[src/rtl/sv_stream_reader.sv]
// Read-side sequencer for the support-vector memory: walks addresses 0..N-1 and
// streams (alpha, x, y) downstream through a 2-entry skid buffer over valid/ready.
module sv_stream_reader #(
  parameter int AW = 7,
  parameter int DW = 9,
  parameter int YW = 2
) (
  input  logic          clk,
  input  logic          reset,
  input  logic          start,
  input  logic [AW-1:0] sv_count,
  output logic          rd_en,
  output logic [AW-1:0] rd_addr,
  input  logic [DW-1:0] rd_alpha,
  input  logic [DW-1:0] rd_xsv,
  input  logic [YW-1:0] rd_ysv,
  output logic          sv_valid,
  input  logic          sv_ready,
  output logic [DW-1:0] sv_alpha,
  output logic [DW-1:0] sv_xsv,
  output logic [YW-1:0] sv_ysv,
  output logic          sv_last,
  output logic          busy,
  output logic          done
);

  typedef enum logic [1:0] {S_IDLE, S_FETCH, S_DRAIN, S_FINISH} state_t;

  localparam logic [AW-1:0] ADDR_ONE = {{(AW-1){1'b0}}, 1'b1};

  state_t                state, state_nxt;
  logic [AW-1:0]         count_q;
  logic [AW-1:0]         addr_p0;
  logic                  vld_p1;
  logic                  last_p1;
  logic [1:0]            occ;
  logic [DW-1:0]         alpha_buf [2];
  logic [DW-1:0]         xsv_buf   [2];
  logic signed [YW-1:0]  ysv_buf   [2];
  logic                  last_buf  [2];

  logic [1:0]            pending;
  logic                  issue;
  logic                  is_last_addr;
  logic                  head_vld;
  logic                  head_last;
  logic [DW-1:0]         head_alpha;
  logic [DW-1:0]         head_xsv;
  logic signed [YW-1:0]  head_ysv;
  logic                  pop;
  logic                  pop_buf;
  logic                  wr_buf;
  logic                  wr_slot;

  assign pending      = occ + {1'b0, vld_p1};
  assign is_last_addr = (addr_p0 == (count_q - ADDR_ONE));
  assign issue        = (state == S_FETCH) && (pending < 2'd2);

  // The arriving read word sits logically behind the buffered entries, so an
  // empty buffer lets it through in its arrival cycle.
  assign head_vld = (occ != 2'd0) || vld_p1;

  always_comb begin
    head_alpha = rd_alpha;
    head_xsv   = rd_xsv;
    head_ysv   = $signed(rd_ysv);
    head_last  = last_p1;
    if (occ != 2'd0) begin
      head_alpha = alpha_buf[0];
      head_xsv   = xsv_buf[0];
      head_ysv   = ysv_buf[0];
      head_last  = last_buf[0];
    end
  end

  assign pop     = head_vld && sv_ready;
  assign pop_buf = pop && (occ != 2'd0);
  assign wr_buf  = vld_p1 && !(pop && (occ == 2'd0));
  assign wr_slot = (occ == 2'd1) && !pop_buf;

  assign rd_en    = issue;
  assign rd_addr  = addr_p0;
  assign sv_valid = head_vld;
  assign sv_alpha = head_vld ? head_alpha : '0;
  assign sv_xsv   = head_vld ? head_xsv   : '0;
  assign sv_ysv   = head_vld ? head_ysv   : '0;
  assign sv_last  = head_vld && head_last;
  assign busy     = (state == S_FETCH) || (state == S_DRAIN);
  assign done     = (state == S_FINISH);

  always_comb begin
    state_nxt = state;
    case (state)
      S_IDLE:   if (start) state_nxt = (sv_count != '0) ? S_FETCH : S_FINISH;
      S_FETCH:  if (issue && is_last_addr) state_nxt = S_DRAIN;
      S_DRAIN:  if (pop && head_last && (pending == 2'd1)) state_nxt = S_FINISH;
      S_FINISH: state_nxt = S_IDLE;
      default:  state_nxt = S_IDLE;
    endcase
  end

  // Stage p0 -> p1: address issue and memory read in flight
  always_ff @(posedge clk or posedge reset) begin
    if (reset) begin
      state   <= S_IDLE;
      count_q <= '0;
      addr_p0 <= '0;
      vld_p1  <= 1'b0;
      last_p1 <= 1'b0;
      occ     <= 2'd0;
    end else begin
      state   <= state_nxt;
      vld_p1  <= issue;
      last_p1 <= issue && is_last_addr;
      if ((state == S_IDLE) && start) begin
        count_q <= sv_count;
        addr_p0 <= '0;
      end else if (issue) begin
        addr_p0 <= addr_p0 + ADDR_ONE;
      end
      occ <= occ + {1'b0, wr_buf} - {1'b0, pop_buf};
    end
  end

  // Stage p1 -> buffer: read data lands in the skid slots, head at slot 0
  always_ff @(posedge clk) begin
    if (pop_buf) begin
      alpha_buf[0] <= alpha_buf[1];
      xsv_buf[0]   <= xsv_buf[1];
      ysv_buf[0]   <= ysv_buf[1];
      last_buf[0]  <= last_buf[1];
    end
    if (wr_buf) begin
      alpha_buf[wr_slot] <= rd_alpha;
      xsv_buf[wr_slot]   <= rd_xsv;
      ysv_buf[wr_slot]   <= $signed(rd_ysv);
      last_buf[wr_slot]  <= last_p1;
    end
  end

endmodule

[config.mk]
export PLATFORM = ihp-sg13g2
export DESIGN_NAME = sv_stream_reader
export DESIGN_NICKNAME = d
export VERILOG_FILES = /design/src/rtl/sv_stream_reader.sv
export SDC_FILE = /design/constraint.sdc
export NUM_CORES = 1
export LEC_CHECK = 0
export BUFFER_PORTS_ARGS = -buffer_cell sg13g2_buf_4
export CAP_MARGIN = 20
export CORE_UTILIZATION = 56
export CTS_CLUSTER_DIAMETER = 200
export DETAILED_ROUTE_END_ITERATION = 16
export PLACE_DENSITY = 0.82
export SLEW_MARGIN = 40
export SYNTH_ARGS = -nofsm -noshare
export SYNTH_HDL_FRONTEND = slang
export SYNTH_SLANG_ARGS = --single-unit
[constraint.sdc]
create_clock -name clk -period 1.65 [get_ports clk]
set_clock_uncertainty 0.15 [all_clocks]
set_input_delay 0.33 -clock clk [delete_from_list [all_inputs] [get_ports clk]]
set_output_delay 0.33 -clock clk [all_outputs]
set_load 0.05 [all_outputs]
==> key figures, run 1 <==
Place
  – Post-Place Setup Slack: 0.200 ns
  – Hpwl dp: 8.24 mm
  – Post-placement cell count: 462
  – Routability cong.: 0.495
  – DP Area: 7140 um^2
  – IO Port Bufs: 62

Clock tree
  – Clock Tree Buf Depth: 2
  – CTS Root Cell: buf_4
  – Clock-pin slew on the worst setup and hold paths: 0.03 ns
  – Latest clock arrival within the worst-skew pair: 0.33 ns
  – Hold_buf cts: 0
  – H-Tree Depth: 4
  – Clk sinks: 62
  – CTS tree: built
  – TritonCTS Buffers: 17

Route
  – Via count: 2679
  – Remaining DRCs: 0
  – DRT iter0 DRCs: 155
  – Routed len/inst: 21.9 um
  – Post-route ant nets: 0
  – Wirelength, routed: 10.6 mm
  – Avg Vias per Cell: 5.50
  – Drt first pass iters: 4

Floorplan
  – Core box area: 10000 um^2
  – Io pins: 63
  – Initial Utilization: 0.586
  – DIE AREA: 18900 um^2
  – Die H: 138 um
  – FP Rows: 26
  – Tapcells: 0
  – Die Width: 138 um

Yosys
  – Post-synthesis cell count: 348
  – Largest cells by area after synthesis: dfrbpq_1, mux2_1, a21oi_1, nand2_1, o21ai_1
  – Cell taking the most area after synthesis: dfrbpq_1
  – Yosys cell types: 28
  – Mean Syn Cell Area: 16.9 um^2
  – Seq cells post-synth: 62
  – Register area share after synthesis: 0.515
  – Yosys warns: 1
  – Synth Cell Area: 5890 um^2
  – Yosys top cell area share: 0.515

Layout
  – Most frequent cells in the layout: buf_4, dfrbpq_1, nand2_1, a21oi_1, tiehi
  – Diode count: 0
  – Cell area after layout: 7660 um^2
  – # nets final: 518
  – Fin cells: 487
  – Area Overhead vs Synth: 29.9%
  – Commonest non-fill, non-tap cell in the layout: buf_4
  – Share of layout cells above drive strength 1: 0.195

Power
  – Clock network power share: 0.147
  – P per Cell Area: 1020 nW/um^2
  – Peak supply drop: 9.83 mV
  – Total power: 7.82 mW
  – Int Pwr: 5.21 mW
  – Leak Pwr: 207 nW
  – Switching share of power: 0.334
  – Reg power frac: 0.431
  – Sw Pwr: 2.61 mW
  – Combinational fraction of design power: 0.423

STA
  – Minimum clock period: 1.63 ns
  – Final WS setup: 0.0238 ns
  – RSZ-0062 raised after global routing: true
  – Final count of pins violating max slew: 0
  – F_max: 0.615 GHz
  – Final hold vios: 0
  – Rel. slew slack: 0.895
  – Tightest Pin Transition: 0.264 ns
  – Final setup fails: 0
  – TNS Setup: 0 ns
  – Final Cycle Share: 0.986
  – Max-fanout violation count: 1

Worst setup path
  – R2R setup slack: 0.16 ns
  – Critical path class: reg -> out
  – RR Startpoint: occ[1]$_DFF_PP0_
  – Buf/Inv on CP: 3
  – Slowest CP cell: dfrbpq_2
  – Worst path arrival time: 1.15 ns
  – Family with the most delay on the worst path: buffers and inverters
  – Reg2Reg Depth: 7
  – Worst path required time: 1.17 ns
  – CP cell instances: or2_1 -> buf_8 -> buf_2 -> o21ai_1 -> buf_4
  – Critical Path Sink Type: output port
  – Reg2reg end: rd_addr[6]$_DFFE_PP0P_
  – Worst path max stage delay: 0.20 ns
  – Worst Setup Start Kind: register
  – Worst-path fanout max: 6

Min path
  – Worst hold path cell count: 3
  – Hold Path Class: in -> reg
  – Hold path endpoint: alpha_buf[0][8]$_DFFE_PP_
  – Hold_sp: rd_alpha[8]

Global routing
  – Gr usage total: 0.0790
  – Number of global-route vias before repair: 2742
  – First-pass GRT wire length: 17.1 mm
  – Gr ovfl total: 0
  – Largest net degree at the start of global routing: 17
  – Initial antenna violation count: 0

Flow run
  – Max_cap viols: 0

Outcome
  – Status: finished with violations
  – Failing checks: max-fanout violations
==> cell usage after synthesis, drive strengths merged <==
cell type / count
xor2: 5
inv: 4
nand2b: 5
a221oi: 2
xnor2: 8
nor3: 1
nand3b: 4
or3: 1
and4: 1
mux2: 30
o21ai: 29
nand4: 1
nor2b: 3
nand2: 47
nor2: 31
tiehi: 1
and2: 27
a21oi: 47
a21o: 1
nand3: 7
or2: 4
buf: 23
nor4: 4
dfrbpq: 62
==> timing repair <==
| item | 4_1_cts | 5_1_grt |
|---|---|---|
| setup buffers | 2 | 5 |
| resized for setup | 13 | 5 |
| pin swaps | 4 | 13 |
| setup endpoints to repair | 21 | 22 |
==> routing by layer <==
layer	global-route usage	up-vias	wire length [um]
Metal2	0.213	1153	6060
Metal4	0.00146	0	314
Metal1	-	1469	-
Metal5	0	-	0
Metal3	0.114	57	4270
==> registers in the layout, indices dropped and copies added (netlist names) <==
| signal | count |
|---|---|
| alpha_buf | 18 |
| xsv_buf | 18 |
| count_q | 7 |
| rd_addr | 7 |
| ysv_buf | 4 |
| last_buf | 2 |
| occ | 2 |
| state | 2 |
| last_p1 | 1 |
| vld_p1 | 1 |
==> cell families after synthesis <==
kind of cell | Yosys count | synth area share
AO/OA/AOI/OAI | 79 | 0.125
XOR/XNOR | 13 | 0.0320
buffers and inverters | 27 | 0.0413
flip-flops | 62 | 0.515
multiplexers | 30 | 0.0924
other | 1 | 0.00123
AND/OR/NAND/NOR | 136 | 0.193
==> power by group through the flow <==
stage	sequential, mW	clock, mW	combinational [mW]
final	3.37	1.15	3.30
after global routing	3.44	1.23	3.59
after CTS	3.38	1.16	3.26
after detailed placement	3.39	0	3.17
after global placement	3.36	0	3.10
after floorplan	3.39	0	2.15
==> worst max-delay path by stage <==
stage,start,end,slack (ns),depth (start not counted)
finish,occ[1]$_DFF_PP0_,sv_xsv[3],0.02,5
global route,occ[1]$_DFF_PP0_,sv_xsv[7],-0.05,6
CTS,occ[0]$_DFF_PP0_,sv_alpha[5],-0.004,6
detailed placement,occ[1]$_DFF_PP0_,rd_addr[6]$_DFFE_PP0P_,0.20,6
global placement,sv_ready,alpha_buf[1][6]$_DFFE_PP_,0.24,5
floorplan,occ[1]$_DFF_PP0_,sv_alpha[0],0.15,5
==> tightest hold or removal path: cells and delay by family <==
kind                   cells  cell delay (ns)
buffers and inverters      1             0.06
AOI/OAI and AO/OA          1             0.03
and+or+nand+nor            1             0.06
==> metrics by stage <==
step | hold slack, ns | utilization
2_1_floorplan | 0.141 | -
3_3_place_gp | 0.151 | 0.709
3_5_place_dp | 0.159 | 0.710
4_1_cts | 0.0239 | 0.755
5_1_grt | 0.0117 | 0.762
6_report | 0.0306 | 0.762
==> layout make-up <==
cell class                 instances  area [um^2]
timing repair buffer             102         1280
multi-input combinational        258         2610
sequential                        62         3040
clock buffer                      17          392
inverter                           4         21.8
tie                               42          305
fill                             447         2390
clock inverter                     2         10.9
(Power assumes the default switching activity.)
==> run 2, diff against run 1 <==
- CORE_UTILIZATION: 56 -> 51
- PLACE_DENSITY: 0.82 -> 0.78
- clock period: 1.65 -> 1.46 ns (I/O delays scaled with it)
==> run 2 against run 1 <==
Against the previous run:
- the flow finishes with violations (max-fanout violations, negative setup slack)
- wire length is 12% higher
- core utilization is 0.80 points lower
- first-iteration DRC count is 8.4% higher
- design area is 12% higher
- critical path type unchanged
- largest power group is now combinational cells
==> key figures, run 2 (synthesis gave the netlist of run 1 again) <==
Outcome
  – Status: finished with violations
  – Failing checks: max-fanout violations, negative setup slack

Floorplan
  – DIE AREA: 20300 um^2 (+7.3%)
  – Io pins: 63 (unchanged)
  – FP Rows: 28 (+7.7%)
  – Die H: 142 um (+3.6%)
  – Initial Utilization: 0.520 (-0.0663)
  – Die Width: 142 um (+3.6%)
  – Tapcells: 0 (unchanged)
  – Core box area: 11300 um^2 (+13%)

Worst setup path
  – Reg2Reg Depth: 9 (+2)
  – RR Startpoint: occ[1]$_DFF_PP0_
  – Critical Path Sink Type: output port
  – R2R setup slack: 0 ns (-0.16 ns)
  – Worst path arrival time: 1.14 ns (about the same)
  – Worst-path fanout max: 8 (+2)
  – Worst path required time: 1.02 ns (-0.15 ns)
  – Reg2reg end: rd_addr[6]$_DFFE_PP0P_
  – Worst Setup Start Kind: register
  – Critical path class: reg -> out

STA
  – F_max: 0.634 GHz
  – RSZ-0062 raised after global routing: true
  – Final Cycle Share: 1.08
  – Final count of pins violating max slew: 0 (unchanged)
  – Final WS setup: -0.118 ns (-0.142 ns)
  – Tightest Pin Transition: 0.265 ns (+0.000991 ns)
  – Max-fanout violation count: 1 (unchanged)
  – Minimum clock period: 1.58 ns
  – Final hold vios: 0 (unchanged)
  – TNS Setup: -2.03 ns (-2.03 ns)
  – Rel. slew slack: 0.894 (about the same)
  – Final setup fails: 23 (+23)

Route
  – Routed len/inst: 22.3 um (+1.8%)
  – DRT iter0 DRCs: 168 (+8.4%)
  – Metal4 routed WL: 444 um (+41%)
  – Via count: 2934 (+9.5%)
  – Wirelength, routed: 11.9 mm (+12%)
  – Metal2 WL: 6.88 mm (+14%)
  – Avg Vias per Cell: 5.49 (-0.12%)
  – Drt first pass iters: 4 (unchanged)
  – Routed Metal3 length: 4.56 mm (+6.8%)
  – Post-route ant nets: 0 (unchanged)
  – Remaining DRCs: 0 (unchanged)

Place
  – Hpwl dp: 8.46 mm (+2.6%)
  – Routability cong.: 0.507 (+2.4%)
  – IO Port Bufs: 62 (unchanged)

Flow run
  – Max_cap viols: 0 (unchanged)

Clock tree
  – Clk sinks: 62 (unchanged)
  – Clock-pin slew on the worst setup and hold paths: 0.03 ns (about the same)
  – H-Tree Depth: 4 (unchanged)
  – Latest clock arrival within the worst-skew pair: 0.33 ns (about the same)
  – Clock Tree Buf Depth: 2 (unchanged)
  – CTS tree: built
  – TritonCTS Buffers: 17 (unchanged)
  – CTS Root Cell: buf_4

Global routing
  – Gr usage total: 0.0828 (+0.00386)
  – Largest net degree at the start of global routing: 17 (unchanged)
  – Number of global-route vias before repair: 2893 (+5.5%)
  – First-pass GRT wire length: 18.5 mm (+8.1%)
  – Initial antenna violation count: 0 (unchanged)
  – Gr ovfl total: 0 (unchanged)

Layout
  – Most frequent cells in the layout: buf_4, dfrbpq_1, a21oi_1, nand2_1, tiehi
  – # nets final: 565 (+9.1%)
  – Share of layout cells above drive strength 1: 0.200 (+0.00530)
  – Commonest non-fill, non-tap cell in the layout: buf_4
  – Area Overhead vs Synth: 45.0%
  – Largest regs: alpha_buf x18, xsv_buf x18
  – Diode count: 0 (unchanged)
  – Final Util: 0.754 (-0.00800)

Min path
  – Worst hold path cell count: 3 (unchanged)
  – Hold_sp: rd_xsv[7]
  – Hold Path Class: in -> reg
  – Hold path endpoint: xsv_buf[0][7]$_DFFE_PP_

Power
  – Peak supply drop: 10.1 mV (+2.9%)
  – Leak Pwr: 255 nW (+23%)
  – P per Cell Area: 1090 nW/um^2 (+7.0%)
==> run 2: changes by cell type in the layout (fill, tap and decap cells not counted) <==
cell,previous run,this run
nand2_2,0,1
buf_1,29,28
dfrbpq_1,59,60
buf_8,20,31
nand2_1,47,46
buf_4,65,63
or2_2,0,1
buf_16,0,1
or2_1,4,3
buf_2,5,6
dlygate4sd3_1,0,37
dfrbpq_2,3,2
==> run 2: worst max path at each step <==
stage	start	to	slack, ns
4_1_cts	occ[0]$_DFF_PP0_	sv_xsv[2]	-0.12
6_report	occ[1]$_DFF_PP0_	sv_xsv[2]	-0.12
5_1_grt	occ[1]$_DFF_PP0_	sv_xsv[4]	-0.20
2_1_floorplan	occ[1]$_DFF_PP0_	sv_alpha[0]	0.001
3_5_place_dp	occ[0]$_DFF_PP0_	rd_addr[4]$_DFFE_PP0P_	0.12
3_3_place_gp	count_q[0]$_DFFE_PP0P_	state[1]$_DFFE_PP0P_	0.16
==> run 2: power by group <==
group / switching [mW] / internal [mW]
Sequential: 0.357 / 3.45
Clock: 0.464 / 0.828
Combinational: 2.26 / 1.98
==> run 2: final cells by class <==
cell class | instances | area (um^2)
Timing Repair Buffer | 149 | 2160
Clock buffer | 17 | 392
Clock inverter | 2 | 10.9
Fill cell | 469 | 2790
Sequential cell | 62 | 3040
Multi-Input combinational cell | 258 | 2610
Tie cell | 42 | 305
Inverter | 4 | 21.8
==> run 2: what timing repair did <==
item | CTS | global route
pin swaps | 9 | 9
hold buffers | 19 | 18
setup endpoints to repair | 23 | 33
setup buffers | 10 | 4
resized for setup | 13 | 22
hold endpoints to repair | 20 | 18
==> run 2: metal layers <==
layer | vias to the layer above | track usage | part of all wire
Metal2 | 1303 | 0.227 | 0.58
Metal1 | 1560 | - | -
Metal5 | - | 0 | 0
Metal4 | 0 | 0.00553 | 0.037
Metal3 | 71 | 0.113 | 0.38
==> run 2: through the flow <==
stage / cells / hold WS (ns) / total power [mW] / instance area, um^2 / worst slack (ns)
4_1_cts: 512 / 0.000223 / 9.07 / 8060 / -0.115
6_report: 534 / 0.0117 / 9.34 / 8540 / -0.118
3_5_place_dp: 465 / 0.159 / 7.52 / 7200 / 0.121
5_1_grt: 534 / -0.000668 / 9.85 / 8540 / -0.199
3_3_place_gp: 465 / 0.158 / 7.39 / 7200 / 0.163
2_1_floorplan: 389 / 0.141 / 6.26 / 6190 / 0.00113
==> run 2: worst max-delay path, stage by stage (launching register included) <==
cell and delay [ns]:
dfrbpq_2 0.19, or2_2 0.17, buf_8 0.10, buf_8 0.08, o21ai_1 0.11, buf_4 0.16
==> run 3, diff against run 2 <==
- CELL_PAD_IN_SITES_DETAIL_PLACEMENT: default -> 0
- CELL_PAD_IN_SITES_GLOBAL_PLACEMENT: default -> 2
- CORE_UTILIZATION: 51 -> 34
- PLACE_DENSITY: 0.78 -> default
- PLACE_DENSITY_LB_ADDON: default -> 0.1
==> run 3 against run 2 <==
Against the previous run:
- the run still ends with max-fanout violations, negative setup slack unresolved
- wire length is 0.61% higher
- combinational power hardly changed
- critical path depth is 1 higher
- maximum frequency is 1.1% lower
- largest cell class unchanged
==> key figures, run 3 (synthesis gave the netlist of run 1 again) <==
Outcome
  – Status: finished with violations
  – Failing checks: max-fanout violations, negative setup slack

Power
  – Leak Pwr: 578 nW (+130%)
  – Combinational fraction of design power: 0.454 (about the same)
  – P per Cell Area: 1080 nW/um^2 (-1.4%)
  – Reg power frac: 0.403 (-0.004)
  – Switching share of power: 0.326 (-0.00378)
  – Total power: 9.35 mW (+0.11%)
  – Peak supply drop: 13.9 mV (+38%)
  – Int Pwr: 6.30 mW (+0.67%)
  – Clock network power share: 0.142 (+0.004)
  – Sw Pwr: 3.05 mW (-1.0%)

Worst setup path
  – Critical path class: reg -> out
  – Critical Path Sink Type: output port
  – CP cell instances: or2_2 -> buf_8 -> buf_2 -> nand2_1 -> o21ai_1 -> buf_4
  – Slowest CP cell: dfrbpq_2
  – Worst Setup Start Kind: register
  – Worst path max stage delay: 0.19 ns (about the same)
  – Worst path required time: 1.02 ns (about the same)
  – Worst-path fanout max: 6 (-2)
  – Worst path arrival time: 1.15 ns (about the same)

Floorplan
  – DIE AREA: 27800 um^2 (+37%)
  – Tapcells: 0 (unchanged)
  – Die H: 167 um (+17%)
  – Io pins: 63 (unchanged)
  – Core box area: 16800 um^2 (+49%)
  – Initial Utilization: 0.350 (-0.170)
  – FP Rows: 34 (+21%)
  – Die Width: 167 um (+17%)

Layout
  – Final Util: 0.515 (-0.239)
  – Most frequent cells in the layout: buf_4, dfrbpq_1, a21oi_1, nand2_1, dlygate4sd3_1
  – Area Overhead vs Synth: 47.2%
  – Largest regs: alpha_buf x18, xsv_buf x18
  – # nets final: 576 (+1.9%)
  – Commonest non-fill, non-tap cell in the layout: buf_4
  – Diode count: 0 (unchanged)
  – Cell area after layout: 8680 um^2 (+1.6%)
  – Fillers: 971 (+110%)
  – Share of layout cells above drive strength 1: 0.220 (+0.0198)

STA
  – Max-fanout violation count: 1 (unchanged)
  – Final count of pins violating max slew: 0 (unchanged)
  – Minimum clock period: 1.60 ns (+0.0171 ns)
  – Final setup fails: 23 (unchanged)
  – Final hold vios: 0 (unchanged)
  – Final WS setup: -0.136 ns (-0.0171 ns)
  – Final Cycle Share: 1.09 (+0.0117)
  – F_max: 0.627 GHz (-1.1%)
  – RSZ-0062 raised after global routing: true
  – Tightest Pin Transition: 0.245 ns (-0.0204 ns)
  – Rel. slew slack: 0.902 (+0.00814)

Global routing
  – Gr ovfl total: 0 (unchanged)
  – Largest net degree at the start of global routing: 17 (unchanged)
  – Initial antenna violation count: 0 (unchanged)
  – Number of global-route vias before repair: 3009 (+4.0%)
  – Gr usage total: 0.0612 (-0.0217)
  – First-pass GRT wire length: 19.2 mm (+3.5%)

Place
  – IO Port Bufs: 62 (unchanged)
  – Routability cong.: 0.497 (-1.9%)
  – Hpwl dp: 8.61 mm (+1.8%)
  – DP Area: 7220 um^2 (+0.30%)

Clock tree
  – Latest clock arrival within the worst-skew pair: 0.33 ns (about the same)
  – CTS Root Cell: buf_4
  – CTS tree: built
  – Clk sinks: 62 (unchanged)
  – Clock-pin slew on the worst setup and hold paths: 0.03 ns (about the same)
  – H-Tree Depth: 4 (unchanged)
  – TritonCTS Buffers: 17 (unchanged)
  – Clock Tree Buf Depth: 2 (unchanged)

Route
  – DRT iter0 DRCs: 91 (-46%)
  – Metal2 WL: 6.36 mm (-7.5%)
  – Drt first pass iters: 4 (unchanged)
  – Avg Vias per Cell: 5.16 (-6.0%)
  – Routed len/inst: 21.9 um (-1.4%)
  – Post-route ant nets: 0 (unchanged)
  – Remaining DRCs: 0 (unchanged)
  – Via count: 2814 (-4.1%)
  – Routed Metal3 length: 5.37 mm (+18%)
  – Wirelength, routed: 12.0 mm (+0.61%)
  – Metal4 routed WL: 218 um (-51%)

Min path
  – Hold Path Class: in -> reg

Flow run
  – Max_cap viols: 0 (unchanged)
-- run 3: cell count changes in the layout (fill, tap and decap cells not counted), sizes merged --
cell,delta
buf,+5
dlygate4sd3,+6
-- run 3: power by group through the flow --
stage	sequential (mW)	clock (mW)	combinational, mW
after global placement	3.78	0	3.68
after global routing	3.85	1.43	4.63
final	3.77	1.33	4.25
after floorplan	3.83	0	2.43
after CTS	3.78	1.36	4.10
after detailed placement	3.80	0	3.71
-- run 3: area by class of cell --
| cell class | count | area [um^2] | share of cell area |
|---|---|---|---|
| clock inverter | 2 | 10.9 | 0.00125 |
| tie | 42 | 305 | 0.0351 |
| inverter | 4 | 21.8 | 0.00251 |
| sequential | 62 | 3040 | 0.351 |
| multi-input combinational | 258 | 2610 | 0.301 |
| clock buffer | 17 | 392 | 0.0452 |
| timing repair buffer | 160 | 2290 | 0.264 |
-- run 3: timing repair --
action	CTS	global route
endpoints found under the setup margin	23	44
pin swaps	7	11
endpoints found under the hold margin	27	17
hold buffers	26	17
setup buffers	13	5
gates resized for setup	23	22
-- run 3: worst max-delay path: cells and delay by family (launching register included) --
family / cells / cell delay (ns)
compound gates: 1 / 0.08
buf+inv: 3 / 0.38
simple gates: 2 / 0.19
flops: 1 / 0.19
-- run 3: stage by stage --
step | setup WS [ns] | hold WS, ns | std cells | setup TNS, ns
finish | -0.136 | 0.00871 | 545 | -2.37
global route | -0.215 | 0.00133 | 545 | -4.48
CTS | -0.168 | 0.0000312 | 525 | -3.07
detailed placement | 0.0745 | 0.159 | 467 | 0
global placement | 0.124 | 0.157 | 467 | 0
floorplan | 0.00113 | 0.141 | 389 | 0
-- run 3: routing by layer --
metal / global-route usage / share of wire
Metal5: 0 / 0.00017
Metal4: 0 / 0.018
Metal3: 0.100 / 0.45
Metal2: 0.150 / 0.53
-- run 3: final timing paths --
path                                              start                       to  slack [ns]  cells past startpoint
worst min register to register  xsv_buf[1][5]$_DFFE_PP_  xsv_buf[1][5]$_DFFE_PP_        0.17                      1
max in group asynchronous                         reset         vld_p1$_DFF_PP0_        0.73                      3
worst max register to register         occ[0]$_DFF_PP0_     state[1]$_DFFE_PP0P_        0.03                      9
worst max-delay path                   occ[1]$_DFF_PP0_                  sv_last       -0.14                      6
min in group asynchronous                         reset   count_q[2]$_DFFE_PP0P_        0.12                      2
worst min-delay path                          rd_xsv[6]  xsv_buf[0][6]$_DFFE_PP_       0.009                      3
